**config.mk**
```make
export PLATFORM = ihp-sg13g2
export DESIGN_NAME = reg_bank_flat
export DESIGN_NICKNAME = d
export VERILOG_FILES = /design/src/rtl/reg_bank_if.sv /design/src/rtl/reg_bank.sv /design/src/flat_wrapper.sv
export SDC_FILE = /design/constraint.sdc
export NUM_CORES = 1
export LEC_CHECK = 0
export CAP_MARGIN = 0
export CORE_ASPECT_RATIO = 0.75
export CORE_UTILIZATION = 40
export DETAILED_ROUTE_END_ITERATION = 8
export DONT_BUFFER_PORTS = 1
export HOLD_SLACK_MARGIN = 0.05
export REMOVE_ABC_BUFFERS = 1
export SKIP_CTS_REPAIR_TIMING = 1
export SLEW_MARGIN = 15
export SYNTH_ARGS = -nofsm -noshare
export SYNTH_HDL_FRONTEND = slang
export SYNTH_SLANG_ARGS = --single-unit
```
**constraint.sdc**
```tcl
create_clock -name clk -period 1.5 [get_ports clk]
set_clock_uncertainty 0.05 [all_clocks]
set_input_delay 0.075 -clock clk [delete_from_list [all_inputs] [get_ports clk]]
set_output_delay 0.075 -clock clk [all_outputs]
set_load 0.01 [all_outputs]
```
**src/rtl/reg_bank_if.sv**
```systemverilog
//------------------------------------------------------------------------------
// Module      : reg_bank_if
// Description : Write/modify and bus-read signal bundle for reg_bank.
// Revision    : 1.0 - initial release
//------------------------------------------------------------------------------
`default_nettype none

interface reg_bank_if #(
  parameter int WIDTH  = 8,
  parameter int ADDR_W = 2
);
  logic              load_n;
  logic [2:0]        op;
  logic [ADDR_W-1:0] wr_addr;
  logic [WIDTH-1:0]  reg_in;
  logic              enable_n;
  logic [ADDR_W-1:0] rd_addr;
  logic [WIDTH-1:0]  reg_out;
  logic              out_en;
  logic              carry;
  logic              zero;

  modport master (
    output load_n, op, wr_addr, reg_in, enable_n, rd_addr,
    input  reg_out, out_en, carry, zero
  );

  modport slave (
    input  load_n, op, wr_addr, reg_in, enable_n, rd_addr,
    output reg_out, out_en, carry, zero
  );
endinterface

`default_nettype wire

```
**src/rtl/reg_bank.sv**
```systemverilog
//------------------------------------------------------------------------------
// Module      : reg_bank
// Description : DEPTH x WIDTH register bank with load/inc/dec/clr write port,
//               carry/zero flags and a registered, zero-when-idle bus read port.
//               Optional SHL/SHR ops enabled by macro REG_BANK_SHIFT_EN.
// Revision    : 1.0 - initial release
//------------------------------------------------------------------------------
`default_nettype none

module reg_bank #(
  parameter int WIDTH = 8,
  parameter int DEPTH = 4
) (
  input  wire logic   clk,
  input  wire logic   rst_n,
  reg_bank_if.slave   bus
);
  localparam int ADDR_W = $clog2(DEPTH);

  localparam logic [2:0] c_OP_LOAD = 3'b000;
  localparam logic [2:0] c_OP_INC  = 3'b001;
  localparam logic [2:0] c_OP_DEC  = 3'b010;
  localparam logic [2:0] c_OP_CLR  = 3'b011;
`ifdef REG_BANK_SHIFT_EN
  localparam logic [2:0] c_OP_SHL  = 3'b100;
  localparam logic [2:0] c_OP_SHR  = 3'b101;
`endif

  logic [WIDTH-1:0] r_bank [DEPTH];
  logic [WIDTH-1:0] r_reg_out;
  logic             r_out_en;
  logic             r_carry;
  logic             r_zero;

  logic [DEPTH-1:0] w_wr_sel;
  logic [DEPTH-1:0] w_rd_sel;
  logic [WIDTH-1:0] w_old;
  logic [WIDTH-1:0] w_rd_data;
  logic [WIDTH-1:0] w_result;
  logic [WIDTH:0]   w_sum;
  logic             w_carry;
  logic             w_exec;
  logic             w_commit;

  // One-hot address decode; out-of-range addresses select nothing.
  for (genvar gi = 0; gi < DEPTH; gi++) begin : g_sel
    assign w_wr_sel[gi] = (bus.wr_addr == ADDR_W'(gi));
    assign w_rd_sel[gi] = (bus.rd_addr == ADDR_W'(gi));
  end

  always_comb begin
    w_old     = '0;
    w_rd_data = '0;
    for (int i = 0; i < DEPTH; i++) begin
      if (w_wr_sel[i]) w_old     = r_bank[i];
      if (w_rd_sel[i]) w_rd_data = r_bank[i];
    end
  end

  always_comb begin
    w_exec   = 1'b1;
    w_result = w_old;
    w_carry  = 1'b0;
    w_sum    = {1'b0, w_old} + (WIDTH+1)'(1);
    case (bus.op)
      c_OP_LOAD: w_result = bus.reg_in;
      c_OP_INC: begin
        w_result = w_sum[WIDTH-1:0];
        w_carry  = w_sum[WIDTH];
      end
      c_OP_DEC: begin
        w_result = w_old - WIDTH'(1);
        w_carry  = (w_old == '0);
      end
      c_OP_CLR:  w_result = '0;
`ifdef REG_BANK_SHIFT_EN
      c_OP_SHL: begin
        w_result = {w_old[WIDTH-2:0], 1'b0};
        w_carry  = w_old[WIDTH-1];
      end
      c_OP_SHR: begin
        w_result = {1'b0, w_old[WIDTH-1:1]};
        w_carry  = w_old[0];
      end
`endif
      default:   w_exec = 1'b0;
    endcase
  end

  assign w_commit = ~bus.load_n & (|w_wr_sel) & w_exec;

  always_ff @(posedge clk or negedge rst_n) begin
    if (!rst_n) begin
      for (int i = 0; i < DEPTH; i++) r_bank[i] <= '0;
    end else begin
      for (int i = 0; i < DEPTH; i++) begin
        if (w_commit && w_wr_sel[i]) r_bank[i] <= w_result;
      end
    end
  end

  always_ff @(posedge clk or negedge rst_n) begin
    if (!rst_n) begin
      r_carry <= 1'b0;
      r_zero  <= 1'b0;
    end else if (w_commit) begin
      r_carry <= w_carry;
      r_zero  <= (w_result == '0);
    end
  end

  // Read samples the pre-write bank, giving read-before-write on collisions.
  always_ff @(posedge clk or negedge rst_n) begin
    if (!rst_n) begin
      r_reg_out <= '0;
      r_out_en  <= 1'b0;
    end else begin
      r_reg_out <= bus.enable_n ? '0 : w_rd_data;
      r_out_en  <= ~bus.enable_n;
    end
  end

  assign bus.reg_out = r_reg_out;
  assign bus.out_en  = r_out_en;
  assign bus.carry   = r_carry;
  assign bus.zero    = r_zero;
endmodule

`default_nettype wire
```
**src/flat_wrapper.sv**
```systemverilog
// flat-port wrapper written by rule: the top's interface ports become plain ports
module reg_bank_flat 
#(
  parameter int WIDTH = 8,
  parameter int DEPTH = 4
)
  (clk, rst_n, bus_load_n, bus_op, bus_wr_addr, bus_reg_in, bus_enable_n, bus_rd_addr, bus_reg_out, bus_out_en, bus_carry, bus_zero);
  reg_bank_if #(.WIDTH(WIDTH)) bus_i ();
  input  wire logic clk;
  input  wire logic rst_n;
  input wire logic [$bits(bus_i.load_n)-1:0] bus_load_n;
  input wire logic [$bits(bus_i.op)-1:0] bus_op;
  input wire logic [$bits(bus_i.wr_addr)-1:0] bus_wr_addr;
  input wire logic [$bits(bus_i.reg_in)-1:0] bus_reg_in;
  input wire logic [$bits(bus_i.enable_n)-1:0] bus_enable_n;
  input wire logic [$bits(bus_i.rd_addr)-1:0] bus_rd_addr;
  output wire logic [$bits(bus_i.reg_out)-1:0] bus_reg_out;
  output wire logic [$bits(bus_i.out_en)-1:0] bus_out_en;
  output wire logic [$bits(bus_i.carry)-1:0] bus_carry;
  output wire logic [$bits(bus_i.zero)-1:0] bus_zero;
  assign bus_i.load_n = bus_load_n;
  assign bus_i.op = bus_op;
  assign bus_i.wr_addr = bus_wr_addr;
  assign bus_i.reg_in = bus_reg_in;
  assign bus_i.enable_n = bus_enable_n;
  assign bus_i.rd_addr = bus_rd_addr;
  assign bus_reg_out = bus_i.reg_out;
  assign bus_out_en = bus_i.out_en;
  assign bus_carry = bus_i.carry;
  assign bus_zero = bus_i.zero;
  reg_bank #(.WIDTH(WIDTH), .DEPTH(DEPTH)) u_core (.clk(clk), .rst_n(rst_n), .bus(bus_i));
endmodule
```
# [Yosys cells after proc, flatten, opt, wreduce, memory -nomap -nowiden]
# Index checks and enable logic that the tools add are counted.
[word_totals] ff_bits=43 output_inout_bits=11
[op_classes] mux=12 bitwise=4 n_addsub=2 n_reduce_logical=11 eq_ne=9
[ops] cell="$mux 8" n=9
[ops] cell="$pmux 8 s4" n=1
[ops] cell="$logic_not 8->1" n=2
[ops] cell="$add 8x1->9 const B" n=1
[ops] cell="$eq 2x2->1 const B" n=4
[ops] cell="$reduce_or 4->1" n=2
[ops] cell="$sub 8x1->8 const B" n=1
[ops] cell="$eq 3x2->1 const B" n=2
[ops] cell="$eq 2x1->1 const B" n=2
[ops] cell="$logic_and 1x1->1" n=4
[ops] cell="$logic_not 2->1" n=2
[ops] cell="$eq 3x1->1 const B" n=1
[ops] cell="$logic_not 3->1" n=1
[ops] cell="$and 1x1->1" n=2
[ops] cell="$not 1->1" n=2
[ops] cell="$pmux 1 s2" n=1
[ops] cell="$mux 1" n=1

# [Longest topological paths before layout]
# Gate-level depths: netlist of run 1.
[depth] word_depth=8 depth_mapped=9 mapped_depth_nobuf=7

# [Worst setup path after synthesis of run 1]
# Ideal clock, no wire load.
[synth_timing] path_kind="register to register" startpoint="register u_core.r_bank[16] (netlist name)" endpoint="register u_core.r_zero, in the netlist u_core.bus.zero" synth_period_minus_slack_ps=1587 required_time_ps=1332 slack_ps=-87 path_stages_with_launch=9 setup_ps=118 arrival_ps=1419 cell_sequence="dfrbpq_1 mux4_1 buf_1 nand3_1 mux2_1 nand4_1 nor4_1 and4_1 a21o_1"
[synth_between] elab_chain_len=6 word_cells_on_any_way=7 cone_classes="add/sub: 2; mux: 4; reduce/logical: 1"
[synth_lines] item="start, declared" line="reg_bank.sv:29" source="logic [WIDTH-1:0] r_bank [DEPTH];"
[synth_lines] item="start signal, assigned by index" line="reg_bank.sv:97" source="if (w_commit && w_wr_sel[i]) r_bank[i] <= w_result;"
[synth_lines] item="$mux 8 * (3 in series)" line="reg_bank.sv:55" source="if (w_wr_sel[i]) w_old = r_bank[i];"
[synth_lines] item="$sub 8x1->8 / $add 8x1->9 (equally long branches)" line="reg_bank.sv:72, reg_bank.sv:64"
[synth_lines] item="$pmux 8 s4 *" line="reg_bank.sv:65" source="case (bus.op)"
[synth_lines] item="$logic_not 8->1 *" line="reg_bank.sv:108" source="r_zero <= (w_result == '0);"
[synth_lines] item="end signal, assigned" line="reg_bank.sv:108"
[synth_lines] item="end, declared" line="reg_bank.sv:33" source="logic r_zero;"
# Every way passes the cells marked *; elsewhere a longest branch is shown, timed or not.
# A chain may end at the register's enable or synchronous reset.

# [Worst setup path in the final report of run 1]
[layout_timing] startpoint="register u_core.r_bank[1] (netlist name)" endpoint="register u_core.r_zero, in the netlist u_core.bus.zero"
[layout_between] elab_chain_len=4 word_cells_on_any_way=5 cone_classes="add/sub: 2; mux: 2; reduce/logical: 1"
[layout_lines] item="$mux 8 *" line="reg_bank.sv:55"
[layout_lines] item="$sub 8x1->8 / $add 8x1->9 (equally long branches)" line="reg_bank.sv:72, reg_bank.sv:64"
[layout_lines] item="$pmux 8 s4 *" line="reg_bank.sv:65"
[layout_lines] item="$logic_not 8->1 *" line="reg_bank.sv:108"
# Marks and branches as above.

==> reports/results.txt, run 1 <==
WL Metal3 - 4.567 mm
Initial Util - 0.4111
Reg-to-reg endpoint - u_core.bus.zero$_DFFE_PN0P_
CTS max path bufs - 2
R2R Path Start - u_core.r_bank[1]$_DFFE_PN0P_
Synth warn - 1
Hold path start - bus_op[2]
WHS - 0.04489 ns
Worst hold path stage count - 3
Htree depth - 3
Full die area - 20,250 µm²
MaxCap Viol Count - 0
Residual antenna-violating net count after detailed routing - 0
Initial antenna violation count - 0
Tmin final - 1.649 ns
CTS root buf - buf_4
Vias in the first global route - 2,099
N_diodes - 0
Synth area leaders - dfrbpq_1, mux4_1, mux2_1, o21ai_1, nand2_1
Metal2 Wirelength - 4.584 mm
Distinct cells, synth - 30
Dpl hpwl - 6.527 mm
Peak VDD IR - 13.23 mV
Synth Cell Area - 4583 µm²
DR iter-0 viols - 102
RSZ-0062 raised after global routing - yes
Crit-path max FO - 7
Total power - 4008 µW
Yosys top cell by area - dfrbpq_1
CTS tree - done
WHS Endpoint - u_core.bus.carry$_DFFE_PN0P_
GRT Overall Usage - 0.06131
Wirelength per Cell - 28.66 µm
Layout cell share with drive strength beyond 1 - 0.1446
Area fraction of the dominant cell type after synthesis - 0.4596
Pre-Repair DR Iteration Count - 4
Clk pin slew, worst setup/hold paths - 0.05 ns
Syn avg cell area - 19.18 µm²
Clk Latency, worst-skew pair - 0.23 ns
Status - complete, but fails checks
Core box area - 11,150 µm²
Worst hold path class - input pin to flop
Final instance area - 5454 µm²
Startpoint types - flop
Tcrit/Tclk final - 1.099
Post-route setup slack - -0.1491 ns
WP data required - 1.57 ns
Flop2flop setup slack - -0.15 ns
Crit. End Element - flop
Via-to-Cell Ratio - 6.422
Tap Count - 0
Endpoints failing hold - 0
Final layout net count - 341
Post-Syn Instances - 239
#FFs+latches synth - 43
Failing checks - max-fanout violations, negative setup slack
Pre-CTS setup slack - -0.1342 ns
Final wirelength - 9.314 mm
Pins over their fanout limit - 1
GR Overflow Total - 0
Placed cell area - 4857 µm²
Clock tree sinks - 43
Reg2Reg Depth - 8
# setup viols final - 13
Die Ht - 127.7 µm
Leakage - 0.3866 µW
Register area share after synthesis - 0.4596
Worst-Margin Slew - 0.3515 ns
Via count - 2,087
Remaining DRCs - 0
Layout area overhead - 19.00%
GPL Wtd Cong - 0.4722
IO Count - 30
CP Data Arrival Time - 1.72 ns
WL Metal4 - 162 µm
Setup TNS - -0.7991 ns
Type of the worst setup path - flop to flop
Num CTS Buffers - 9
First-pass GRT wire length - 13.91 mm
Largest net degree at the start of global routing - 44
Slew margin rel. - 0.8598
Max Fclk - 606.4 MHz
Power per cell area - 734.8 nW/µm²
IO Port Bufs - 0
Synth Flop Type - dfrbpq_1
Std cell rows - 24
Die W - 158.6 µm
Max-slew violations - 0
## sequential cells by signal (all words and copies together), names as in the netlist
| signal | count |
|---|---|
| u_core.r_bank | 32 |
| u_core.bus.zero | 1 |
| u_core.bus.carry | 1 |
| u_core.bus.reg_out | 8 |
| u_core.bus.out_en | 1 |
## cells in the mapped netlist, types with 2 or more instances
library cell,instances
dfrbpq_1,43
nand2_1,23
o21ai_1,20
mux2_1,17
mux4_1,16
buf_1,15
nor2_1,15
and2_1,14
a21oi_1,9
nand3_1,8
nor3_1,7
nor4_1,6
inv_1,5
a221oi_1,4
nand4_1,4
nor2b_1,4
a21o_1,3
and4_1,3
buf_4,3
nand2b_1,3
nand3b_1,3
a22oi_1,2
nor4_2,2
or2_1,2
or3_2,2
or4_2,2
## routing by layer
layer   vias up  track usage  part of all wire
Metal4        0            0             0.017
Metal2      955       0.1448              0.49
Metal1     1093            -                 -
Metal3       39       0.1058              0.49
Metal5        -            0                 0
## placed cells by master (no fill, tap or decap)
cell,instances
nor3_1,6
a21oi_2,5
nand4_1,4
and2_2,1
nor2b_1,4
a21o_1,3
or3_1,1
dlygate4sd3_1,8
nand2_2,1
a22oi_1,2
inv_1,10
nand2b_1,3
and4_1,3
nand3_1,8
and3_1,1
or4_2,2
nor2_1,13
buf_8,1
buf_16,1
a221oi_1,4
nor2_2,3
nand3b_1,3
mux2_1,17
and2_1,13
nor4_1,2
or3_2,2
or2_1,2
buf_2,13
nor4_2,6
o21ai_1,20
dfrbpq_1,42
nor3_2,1
buf_4,10
buf_1,67
nand2_1,22
a21oi_1,4
mux4_1,16
dfrbpq_2,1
## kinds of logic after synthesis
family                 synth area share
AO/OA/AOI/OAI                   0.08312
buffers and inverters           0.04909
flip-flops                       0.4596
multiplexers                     0.2003
AND/OR/NAND/NOR                  0.2078
## power by group
| group | internal (µW) | switching (µW) |
|---|---|---|
| logic | 705 | 631 |
| clock network | 230 | 258 |
| registers | 2060 | 127 |
## worst max path at each step
stage | from | end | cells past startpoint
after floorplan | u_core.r_bank[0]$_DFFE_PN0P_ | u_core.bus.zero$_DFFE_PN0P_ | 7
after global placement | u_core.r_bank[1]$_DFFE_PN0P_ | u_core.bus.zero$_DFFE_PN0P_ | 7
after detailed placement | u_core.r_bank[0]$_DFFE_PN0P_ | u_core.bus.zero$_DFFE_PN0P_ | 7
after CTS | u_core.r_bank[1]$_DFFE_PN0P_ | u_core.bus.zero$_DFFE_PN0P_ | 7
after global routing | u_core.r_bank[1]$_DFFE_PN0P_ | u_core.bus.zero$_DFFE_PN0P_ | 8
final | u_core.r_bank[1]$_DFFE_PN0P_ | u_core.bus.zero$_DFFE_PN0P_ | 8
## per-stage QoR
stage                 util  cells
floorplan                -    220
global placement    0.4357    283
detailed placement  0.4357    283
CTS                 0.4499    297
global route        0.4893    325
finish              0.4893    325
## critical path, stage by stage, from the launching register on
cell and delay, ns:
dfrbpq_1 0.18, mux4_1 0.27, buf_1 0.11, nor4_2 0.24
a21oi_1 0.11, a221oi_1 0.11, and4_1 0.20, and4_1 0.16
a21o_1 0.10
## cell type report
type                            count  area (µm²)
Fill cell                         636        5694
Multi-Input combinational cell    172        2342
Sequential cell                    43        2108
Timing Repair Buffer               91       818.3
Clock buffer                        9       130.6
Clock inverter                      5       27.22
Inverter                            5       27.22
No activity file was read; power rests on OpenSTA's default activity.
==> run 2: changes to the inputs <==
--- a/config.mk
+++ b/config.mk
@@ -5,6 +5,7 @@
 export SDC_FILE = /design/constraint.sdc
 export NUM_CORES = 1
 export LEC_CHECK = 0
+export ABC_AREA = 1
 export CAP_MARGIN = 0
 export CORE_ASPECT_RATIO = 0.75
 export CORE_UTILIZATION = 40
==> run 2 against run 1 <==
Effect of this change:
- the run ends with max-fanout violations unresolved
- first-iteration DRC count grew 25%
- sequential cell count is the same
- worst hold slack gained 0.053 ns
- routed wire length shrank 1.9%
- combinational power shrank 57%
- maximum frequency grew 11%
- via count grew 7.7%
- register-to-register slack gained 0.16 ns
- worst setup slack gained 0.16 ns
- sequential share of layout area grew 3.5 points
- critical endpoint is now u_core.r_bank[14]$_DFFE_PN0P_
- highest routed layer unchanged
==> reports/results.txt, run 2 <==
Wirelength per Cell - 24.62 µm (was 28.66 µm)
Remaining DRCs - 0 (unchanged)
Synth Flop Type - dfrbpq_1 (unchanged)
Dpl hpwl - 6.911 mm (was 6.527 mm)
Multi-input gate area - 2226 µm² (was 2342 µm²)
Post-route setup slack - 0.008208 ns (was -0.1491 ns)
GRT Overall Usage - 0.06428 (was 0.06131)
Endpoints failing hold - 0 (unchanged)
Num CTS Buffers - 9 (unchanged)
Yosys top cell by area - dfrbpq_1 (unchanged)
IO Count - 30 (unchanged)
Final wirelength - 9.134 mm (was 9.314 mm)
Clk Latency, worst-skew pair - 0.23 ns (about the same)
Status - complete, but fails checks (unchanged)
Full die area - 20,340 µm² (was 20,250 µm²)
Total power - 3051 µW (was 4008 µW)
Main combinational cell family by area after synthesis - simple AND/OR/NAND/NOR gates (unchanged)
Pre-CTS setup slack - 0.01969 ns (was -0.1342 ns)
Multiplexer area fraction after synthesis - 0.02362 (was 0.2003)
Hold path start - bus_load_n (was bus_op[2])
Sequential cell area - 2110 µm² (was 2108 µm²)
#FFs+latches synth - 43 (unchanged)
Slew margin rel. - 0.8153 (was 0.8598)
Vias in the first global route - 2,275 (was 2,099)
First-pass GRT wire length - 14.79 mm (was 13.91 mm)
WHS Endpoint - u_core.r_bank[24]$_DFFE_PN0P_ (was u_core.bus.carry$_DFFE_PN0P_)
# setup viols final - 0 (was 13)
Clk pin slew, worst setup/hold paths - 0.05 ns (about the same)
Core box area - 11,190 µm² (was 11,150 µm²)
Final layout net count - 387 (was 341)
Most frequent cells in the layout - nand2_1, nor2_1, dfrbpq_1 (was buf_1, dfrbpq_1, nand2_1)
Clock tree sinks - 43 (unchanged)
Post-synthesis compound-gate area fraction - 0.1318 (was 0.08312)
Initial Util - 0.4118 (was 0.4111)
Layout cell share with drive strength beyond 1 - 0.1267 (was 0.1446)
Pins over their fanout limit - 2 (was 1)
Distinct cells, synth - 26 (was 30)
Tcrit/Tclk final - 0.9945 (was 1.099)
Htree depth - 3 (unchanged)
Syn avg cell area - 13.80 µm² (was 19.18 µm²)
Via-to-Cell Ratio - 6.059 (was 6.422)
Startpoint types - flop (unchanged)
Die Ht - 128.0 µm (was 127.7 µm)
CTS tree - done (unchanged)
GR Overflow Total - 0 (unchanged)
Crit. End Element - flop (unchanged)
Flop2flop setup slack - 0.008 ns (was -0.15 ns)
Pre-Repair DR Iteration Count - 4 (unchanged)
Power per cell area - 609.7 nW/µm² (was 734.8 nW/µm²)
Top post-synthesis cells by count - nand2_1, nor2_1, dfrbpq_1, inv_1, o21ai_1 (was dfrbpq_1, nand2_1, o21ai_1, mux2_1, mux4_1)
IO Port Bufs - 0 (unchanged)
Via count - 2,248 (was 2,087)
Simple-gate share of the synthesized area - 0.3150 (was 0.2078)
Worst hold path stage count - 4 (was 3)
Placed cell area - 4676 µm² (was 4857 µm²)
Final instance area - 5004 µm² (was 5454 µm²)
Metal2 Wirelength - 4.659 mm (was 4.584 mm)
Synth Cell Area - 4609 µm² (was 4583 µm²)
CP Data Arrival Time - 1.54 ns (was 1.72 ns)
Tap Count - 0 (unchanged)
Largest net degree at the start of global routing - 44 (unchanged)
R2R Path Start - u_core.r_bank[9]$_DFFE_PN0P_ (was u_core.r_bank[1]$_DFFE_PN0P_)
GPL Wtd Cong - 0.4727 (was 0.4722)
Reg2Reg Depth - 13 (was 8)
WP data required - 1.55 ns (was 1.57 ns)
Synth warn - 1 (unchanged)
Biggest register - u_core.r_bank (unchanged)
Failing checks - max-fanout violations (was max-fanout violations, negative setup slack)
Area fraction of the dominant cell type after synthesis - 0.4571 (was 0.4596)
Initial antenna violation count - 0 (unchanged)
Tmin final - 1.492 ns (was 1.649 ns)
Setup TNS - 0 ns (was -0.7991 ns)
Xor-xnor portion of the synthesized cell area - 0.003150 (was 0)
N_diodes - 0 (unchanged)
Worst-Margin Slew - 0.4632 ns (was 0.3515 ns)
Leakage - 0.4045 µW (was 0.3866 µW)
MaxCap Viol Count - 0 (unchanged)
Reg-to-reg endpoint - u_core.r_bank[14]$_DFFE_PN0P_ (was u_core.bus.zero$_DFFE_PN0P_)
CTS max path bufs - 2 (unchanged)
Filler Cells Inserted - 698 (was 636)
Peak VDD IR - 10.72 mV (was 13.23 mV)
DR iter-0 viols - 128 (was 102)
Residual antenna-violating net count after detailed routing - 0 (unchanged)
Std cell rows - 24 (unchanged)
Most common cell in the netlist - nand2_1 (was dfrbpq_1)
Layout area overhead - 8.583% (was 19.00%)
Post-Syn Instances - 334 (was 239)
Max Fclk - 670.3 MHz (was 606.4 MHz)
RSZ-0062 raised after global routing - yes (unchanged)
CTS root buf - buf_4 (unchanged)
Number of flip-flops in the largest register - 32 (unchanged)
WL Metal4 - 128 µm (was 162 µm)
Type of the worst setup path - flop to flop (unchanged)
Crit-path max FO - 5 (was 7)
Worst hold path class - input pin to flop (unchanged)
Die W - 158.9 µm (was 158.6 µm)
Synth area leaders - dfrbpq_1, nand2_1, nor2_1, o21ai_1, a21oi_1 (was dfrbpq_1, mux4_1, mux2_1, o21ai_1, nand2_1)
WL Metal3 - 4.346 mm (was 4.567 mm)
Commonest non-fill, non-tap cell in the layout - nand2_1 (was buf_1)
Max-slew violations - 0 (unchanged)
Register area share after synthesis - 0.4571 (was 0.4596)
==> run 2: changes by cell type after synthesis, sizes merged, moves of 12 or more <==
| cell | before | now |
|---|---|---|
| nand2 | 23 | 80 |
| nor2 | 16 | 53 |
| nand3 | 8 | 20 |
| inv | 5 | 35 |
| a21oi | 9 | 23 |
| mux4 | 16 | 0 |
==> run 2: where the power goes <==
group | total (µW) | switching [µW] | internal [µW]
clock network | 492 | 261 | 230
registers | 1990 | 116 | 1870
logic | 570 | 334 | 235
total | 3050 | 711 | 2340
==> run 2: routing by layer <==
metal / share of wire / GRT usage
Metal4: 0.014 / 0.0007016
Metal5: 0 / 0
Metal3: 0.48 / 0.1103
Metal2: 0.51 / 0.1520
==> run 2: final cells by class <==
class	instances	area share
clock buffer	9	0.02611
clock inverter	5	0.005439
inverter	35	0.03988
multi-input combinational	247	0.4449
sequential	43	0.4217
timing repair buffer	32	0.06200
==> run 2: kinds of logic after synthesis <==
group	count (synthesis)
simple gates	179
flops	43
mux	6
xor+xnor	1
buf+inv	44
compound gates	61
==> run 2: worst max-delay path by stage <==
stage,start,end
floorplan,u_core.r_bank[0]$_DFFE_PN0P_,u_core.bus.zero$_DFFE_PN0P_
global placement,u_core.r_bank[9]$_DFFE_PN0P_,u_core.bus.zero$_DFFE_PN0P_
detailed placement,u_core.r_bank[0]$_DFFE_PN0P_,u_core.bus.zero$_DFFE_PN0P_
CTS,u_core.r_bank[0]$_DFFE_PN0P_,u_core.bus.zero$_DFFE_PN0P_
global route,u_core.r_bank[9]$_DFFE_PN0P_,u_core.bus.zero$_DFFE_PN0P_
finish,u_core.r_bank[9]$_DFFE_PN0P_,u_core.r_bank[14]$_DFFE_PN0P_
==> run 2: critical path: stages, from the launching register on <==
cell,delay [ns]
dfrbpq_1,0.19
nand3_1,0.06
nand2_1,0.07
nor2_2,0.10
nand2_2,0.11
nor3_2,0.15
nand3_1,0.13
buf_1,0.10
nor3_1,0.09
nor2b_1,0.06
nand3_1,0.06
buf_2,0.10
nand2_1,0.05
o21ai_1,0.05
==> run 2: metrics by stage <==
stage | utilization | hold slack, ns | cells
3_3_place_gp | 0.4178 | 0.08083 | 348
3_5_place_dp | 0.4178 | 0.08090 | 348
2_1_floorplan | - | 0.07584 | 325
6_report | 0.4471 | 0.09831 | 371
5_1_grt | 0.4471 | 0.09753 | 371
4_1_cts | 0.4319 | -0.1692 | 362
==> run 3: changes to the inputs <==
--- a/config.mk
+++ b/config.mk
@@ -5,12 +5,13 @@
 export SDC_FILE = /design/constraint.sdc
 export NUM_CORES = 1
 export LEC_CHECK = 0
-export ABC_AREA = 1
+export ABC_AREA = 0
 export CAP_MARGIN = 0
 export CORE_ASPECT_RATIO = 0.75
 export CORE_UTILIZATION = 40
 export DETAILED_ROUTE_END_ITERATION = 8
 export DONT_BUFFER_PORTS = 1
+export GPL_TIMING_DRIVEN = 0
 export HOLD_SLACK_MARGIN = 0.05
 export REMOVE_ABC_BUFFERS = 1
 export SKIP_CTS_REPAIR_TIMING = 1
==> run 3 against run 2 <==
Effect of this change:
- the run ends with max-fanout violations, negative setup slack unresolved
- clock power barely moved
- first-iteration DRC count fell by 19%
- register-to-register slack got worse by 0.18 ns
- sequential cell count did not move
- utilization rose by 1.4 points
- total power rose by 27%
- non-clock buffer count rose by 16
- worst hold slack got worse by 0.052 ns
- design area rose by 2.8%
- final cell count fell by 24%
- maximum frequency fell by 11%
- clock-buffer cell count did not move
- critical path type unchanged
- critical endpoint is now u_core.bus.zero$_DFFE_PN0P_
- largest cell class unchanged
==> reports/results.txt, run 3 (synthesis results as in run 1) <==
Via-to-Cell Ratio - 6.865 (was 6.059)
Max Fclk - 599.2 MHz (was 670.3 MHz)
Die W - 158.6 µm (was 158.9 µm)
Total power - 3871 µW (was 3051 µW)
Crit. End Element - flop (unchanged)
Clk Latency, worst-skew pair - 0.23 ns (about the same)
Htree depth - 3 (unchanged)
Tmin final - 1.669 ns (was 1.492 ns)
Largest net degree at the start of global routing - 44 (unchanged)
Most frequent cells in the layout - dfrbpq_1, buf_1, nand2_1 (was nand2_1, nor2_1, dfrbpq_1)
Placed cell area - 4480 µm² (was 4676 µm²)
Tap Count - 0 (unchanged)
Slew margin rel. - 0.8585 (was 0.8153)
Wirelength per Cell - 30.85 µm (was 24.62 µm)
Worst-Margin Slew - 0.3549 ns (was 0.4632 ns)
Full die area - 20,250 µm² (was 20,340 µm²)
Worst hold path class - input pin to flop (unchanged)
Dpl hpwl - 5.903 mm (was 6.911 mm)
Post-route setup slack - -0.1688 ns (was 0.008208 ns)
GPL Wtd Cong - 0.4740 (was 0.4727)
Biggest register - u_core.r_bank (unchanged)
IO Count - 30 (unchanged)
MaxCap Viol Count - 0 (unchanged)
Reg2Reg Depth - 9 (was 13)
Finished Core Util - 0.4614 (was 0.4471)
Startpoint types - flop (unchanged)
Initial Util - 0.4111 (was 0.4118)
WP data required - 1.57 ns (was 1.55 ns)
Pre-CTS setup slack - -0.4624 ns (was 0.01969 ns)
Final wirelength - 8.699 mm (was 9.134 mm)
CTS max path bufs - 2 (unchanged)
GRT Overall Usage - 0.05584 (was 0.06428)
Number of flip-flops in the largest register - 32 (unchanged)
Residual antenna-violating net count after detailed routing - 0 (unchanged)
Die Ht - 127.7 µm (was 128.0 µm)
Layout area overhead - 12.23% (was 8.583%)
Reg power frac - 0.579 (was 0.652)
Critical path, cell by cell - mux4_1 -> buf_8 -> nor4_2 -> buf_2 -> nor3_1 -> a221oi_1 -> and4_2 -> and4_1 -> a21o_1 (was nand3_1 -> nand2_1 -> nor2_2 -> nand2_2 -> nor3_2 -> nand3_1 -> buf_1 -> nor3_1 -> nor2b_1 -> nand3_1 -> buf_2 -> nand2_1 -> o21ai_1)
Remaining DRCs - 0 (unchanged)
# setup viols final - 16 (was 0)
Internal power - 2918 µW (was 2340 µW)
Clock tree sinks - 43 (unchanged)
Pre-Repair DR Iteration Count - 4 (unchanged)
CTS tree - done (unchanged)
Clk network pwr share - 0.127 (was 0.161)
Final instance area - 5144 µm² (was 5004 µm²)
Final layout net count - 298 (was 387)
First-pass GRT wire length - 12.74 mm (was 14.79 mm)
IO Port Bufs - 0 (unchanged)
CP Data Arrival Time - 1.74 ns (was 1.54 ns)
Vias in the first global route - 1,876 (was 2,275)
Clk pin slew, worst setup/hold paths - 0.05 ns (about the same)
Tcrit/Tclk final - 1.113 (was 0.9945)
CTS root buf - buf_4 (unchanged)
Filler Cells Inserted - 649 (was 698)
Max-slew violations - 0 (unchanged)
Setup TNS - -1.082 ns (was 0 ns)
Combinational Power Share - 0.295 (was 0.187)
Layout cell share with drive strength beyond 1 - 0.1702 (was 0.1267)
Worst hold path stage count - 3 (was 4)
Type of the worst setup path - flop to flop (unchanged)
Num CTS Buffers - 9 (unchanged)
N_diodes - 0 (unchanged)
RSZ-0062 raised after global routing - yes (unchanged)
Initial antenna violation count - 0 (unchanged)
Std cell rows - 24 (unchanged)
Core box area - 11,150 µm² (was 11,190 µm²)
Crit-path max FO - 8 (was 5)
GR Overflow Total - 0 (unchanged)
Net Sw Power - 952.2 µW (was 711.2 µW)
Via count - 1,936 (was 2,248)
CP max stage cell - mux4_1 (was dfrbpq_1)
Pins over their fanout limit - 1 (was 2)
Peak VDD IR - 7.045 mV (was 10.72 mV)
Endpoints failing hold - 0 (unchanged)
Leakage - 0.4038 µW (was 0.4045 µW)
Delay of the slowest critical-path stage - 0.24 ns (was 0.19 ns)
Power per cell area - 752.5 nW/µm² (was 609.7 nW/µm²)
Failing checks - max-fanout violations, negative setup slack (was max-fanout violations)
DR iter-0 viols - 104 (was 128)
Status - complete, but fails checks (unchanged)
Commonest non-fill, non-tap cell in the layout - dfrbpq_1 (was nand2_1)
Sw Ratio - 0.2460 (was 0.2331)
## run 3: routing by layer
metal / wire length [µm] / vias to the layer above / share of wire / GRT usage
Metal1: - / 1006 / - / -
Metal2: 4430 / 899 / 0.51 / 0.1314
Metal3: 4177 / 31 / 0.48 / 0.09663
Metal4: 92 / 0 / 0.011 / 0
Metal5: 0 / - / 0 / 0
## run 3: worst paths after layout
| kind | slack [ns] | endpoint | start |
|---|---|---|---|
| worst min-delay path | 0.05 | u_core.bus.carry$_DFFE_PN0P_ | bus_load_n |
| min in group asynchronous | 0.45 | u_core.r_bank[31]$_DFFE_PN0P_ | rst_n |
| worst max-delay path | -0.17 | u_core.bus.zero$_DFFE_PN0P_ | u_core.r_bank[2]$_DFFE_PN0P_ |
| worst min register to register | 0.25 | u_core.r_bank[15]$_DFFE_PN0P_ | u_core.r_bank[15]$_DFFE_PN0P_ |
| worst max register to register | -0.17 | u_core.bus.zero$_DFFE_PN0P_ | u_core.r_bank[2]$_DFFE_PN0P_ |
| max in group asynchronous | 0.91 | u_core.bus.reg_out[1]$_DFF_PN0_ | rst_n |
## run 3: power by group through the flow
stage | Combinational, µW | Sequential, µW | Clock, µW
finish | 1140 | 2240 | 491
global route | 1230 | 2280 | 538
CTS | 803 | 2230 | 501
detailed placement | 797 | 2250 | 0
global placement | 768 | 2240 | 0
floorplan | 641 | 2190 | 0
## run 3: metrics by stage
stage                     hold slack [ns]  std cells
after floorplan                    0.1220        220
after global placement             0.1511        220
after detailed placement          0.08566        233
after CTS                         -0.1602        247
after global routing              0.05631        282
final                             0.04607        282
## run 3: final cells by class
type | count | area (µm²) | area share
timing repair buffer | 48 | 515.3 | 0.1002
inverter | 5 | 27.22 | 0.005291
clock inverter | 5 | 27.22 | 0.005291
clock buffer | 9 | 130.6 | 0.02540
multi-input combinational | 172 | 2322 | 0.4515
sequential | 43 | 2121 | 0.4123
## run 3: critical path: cells and delay by family, from the launching register on
kind	cells	cell delay, ns
AO/OA/AOI/OAI	2	0.21
multiplexers	1	0.24
flip-flops	1	0.19
buffers and inverters	2	0.25
AND/OR/NAND/NOR	4	0.62
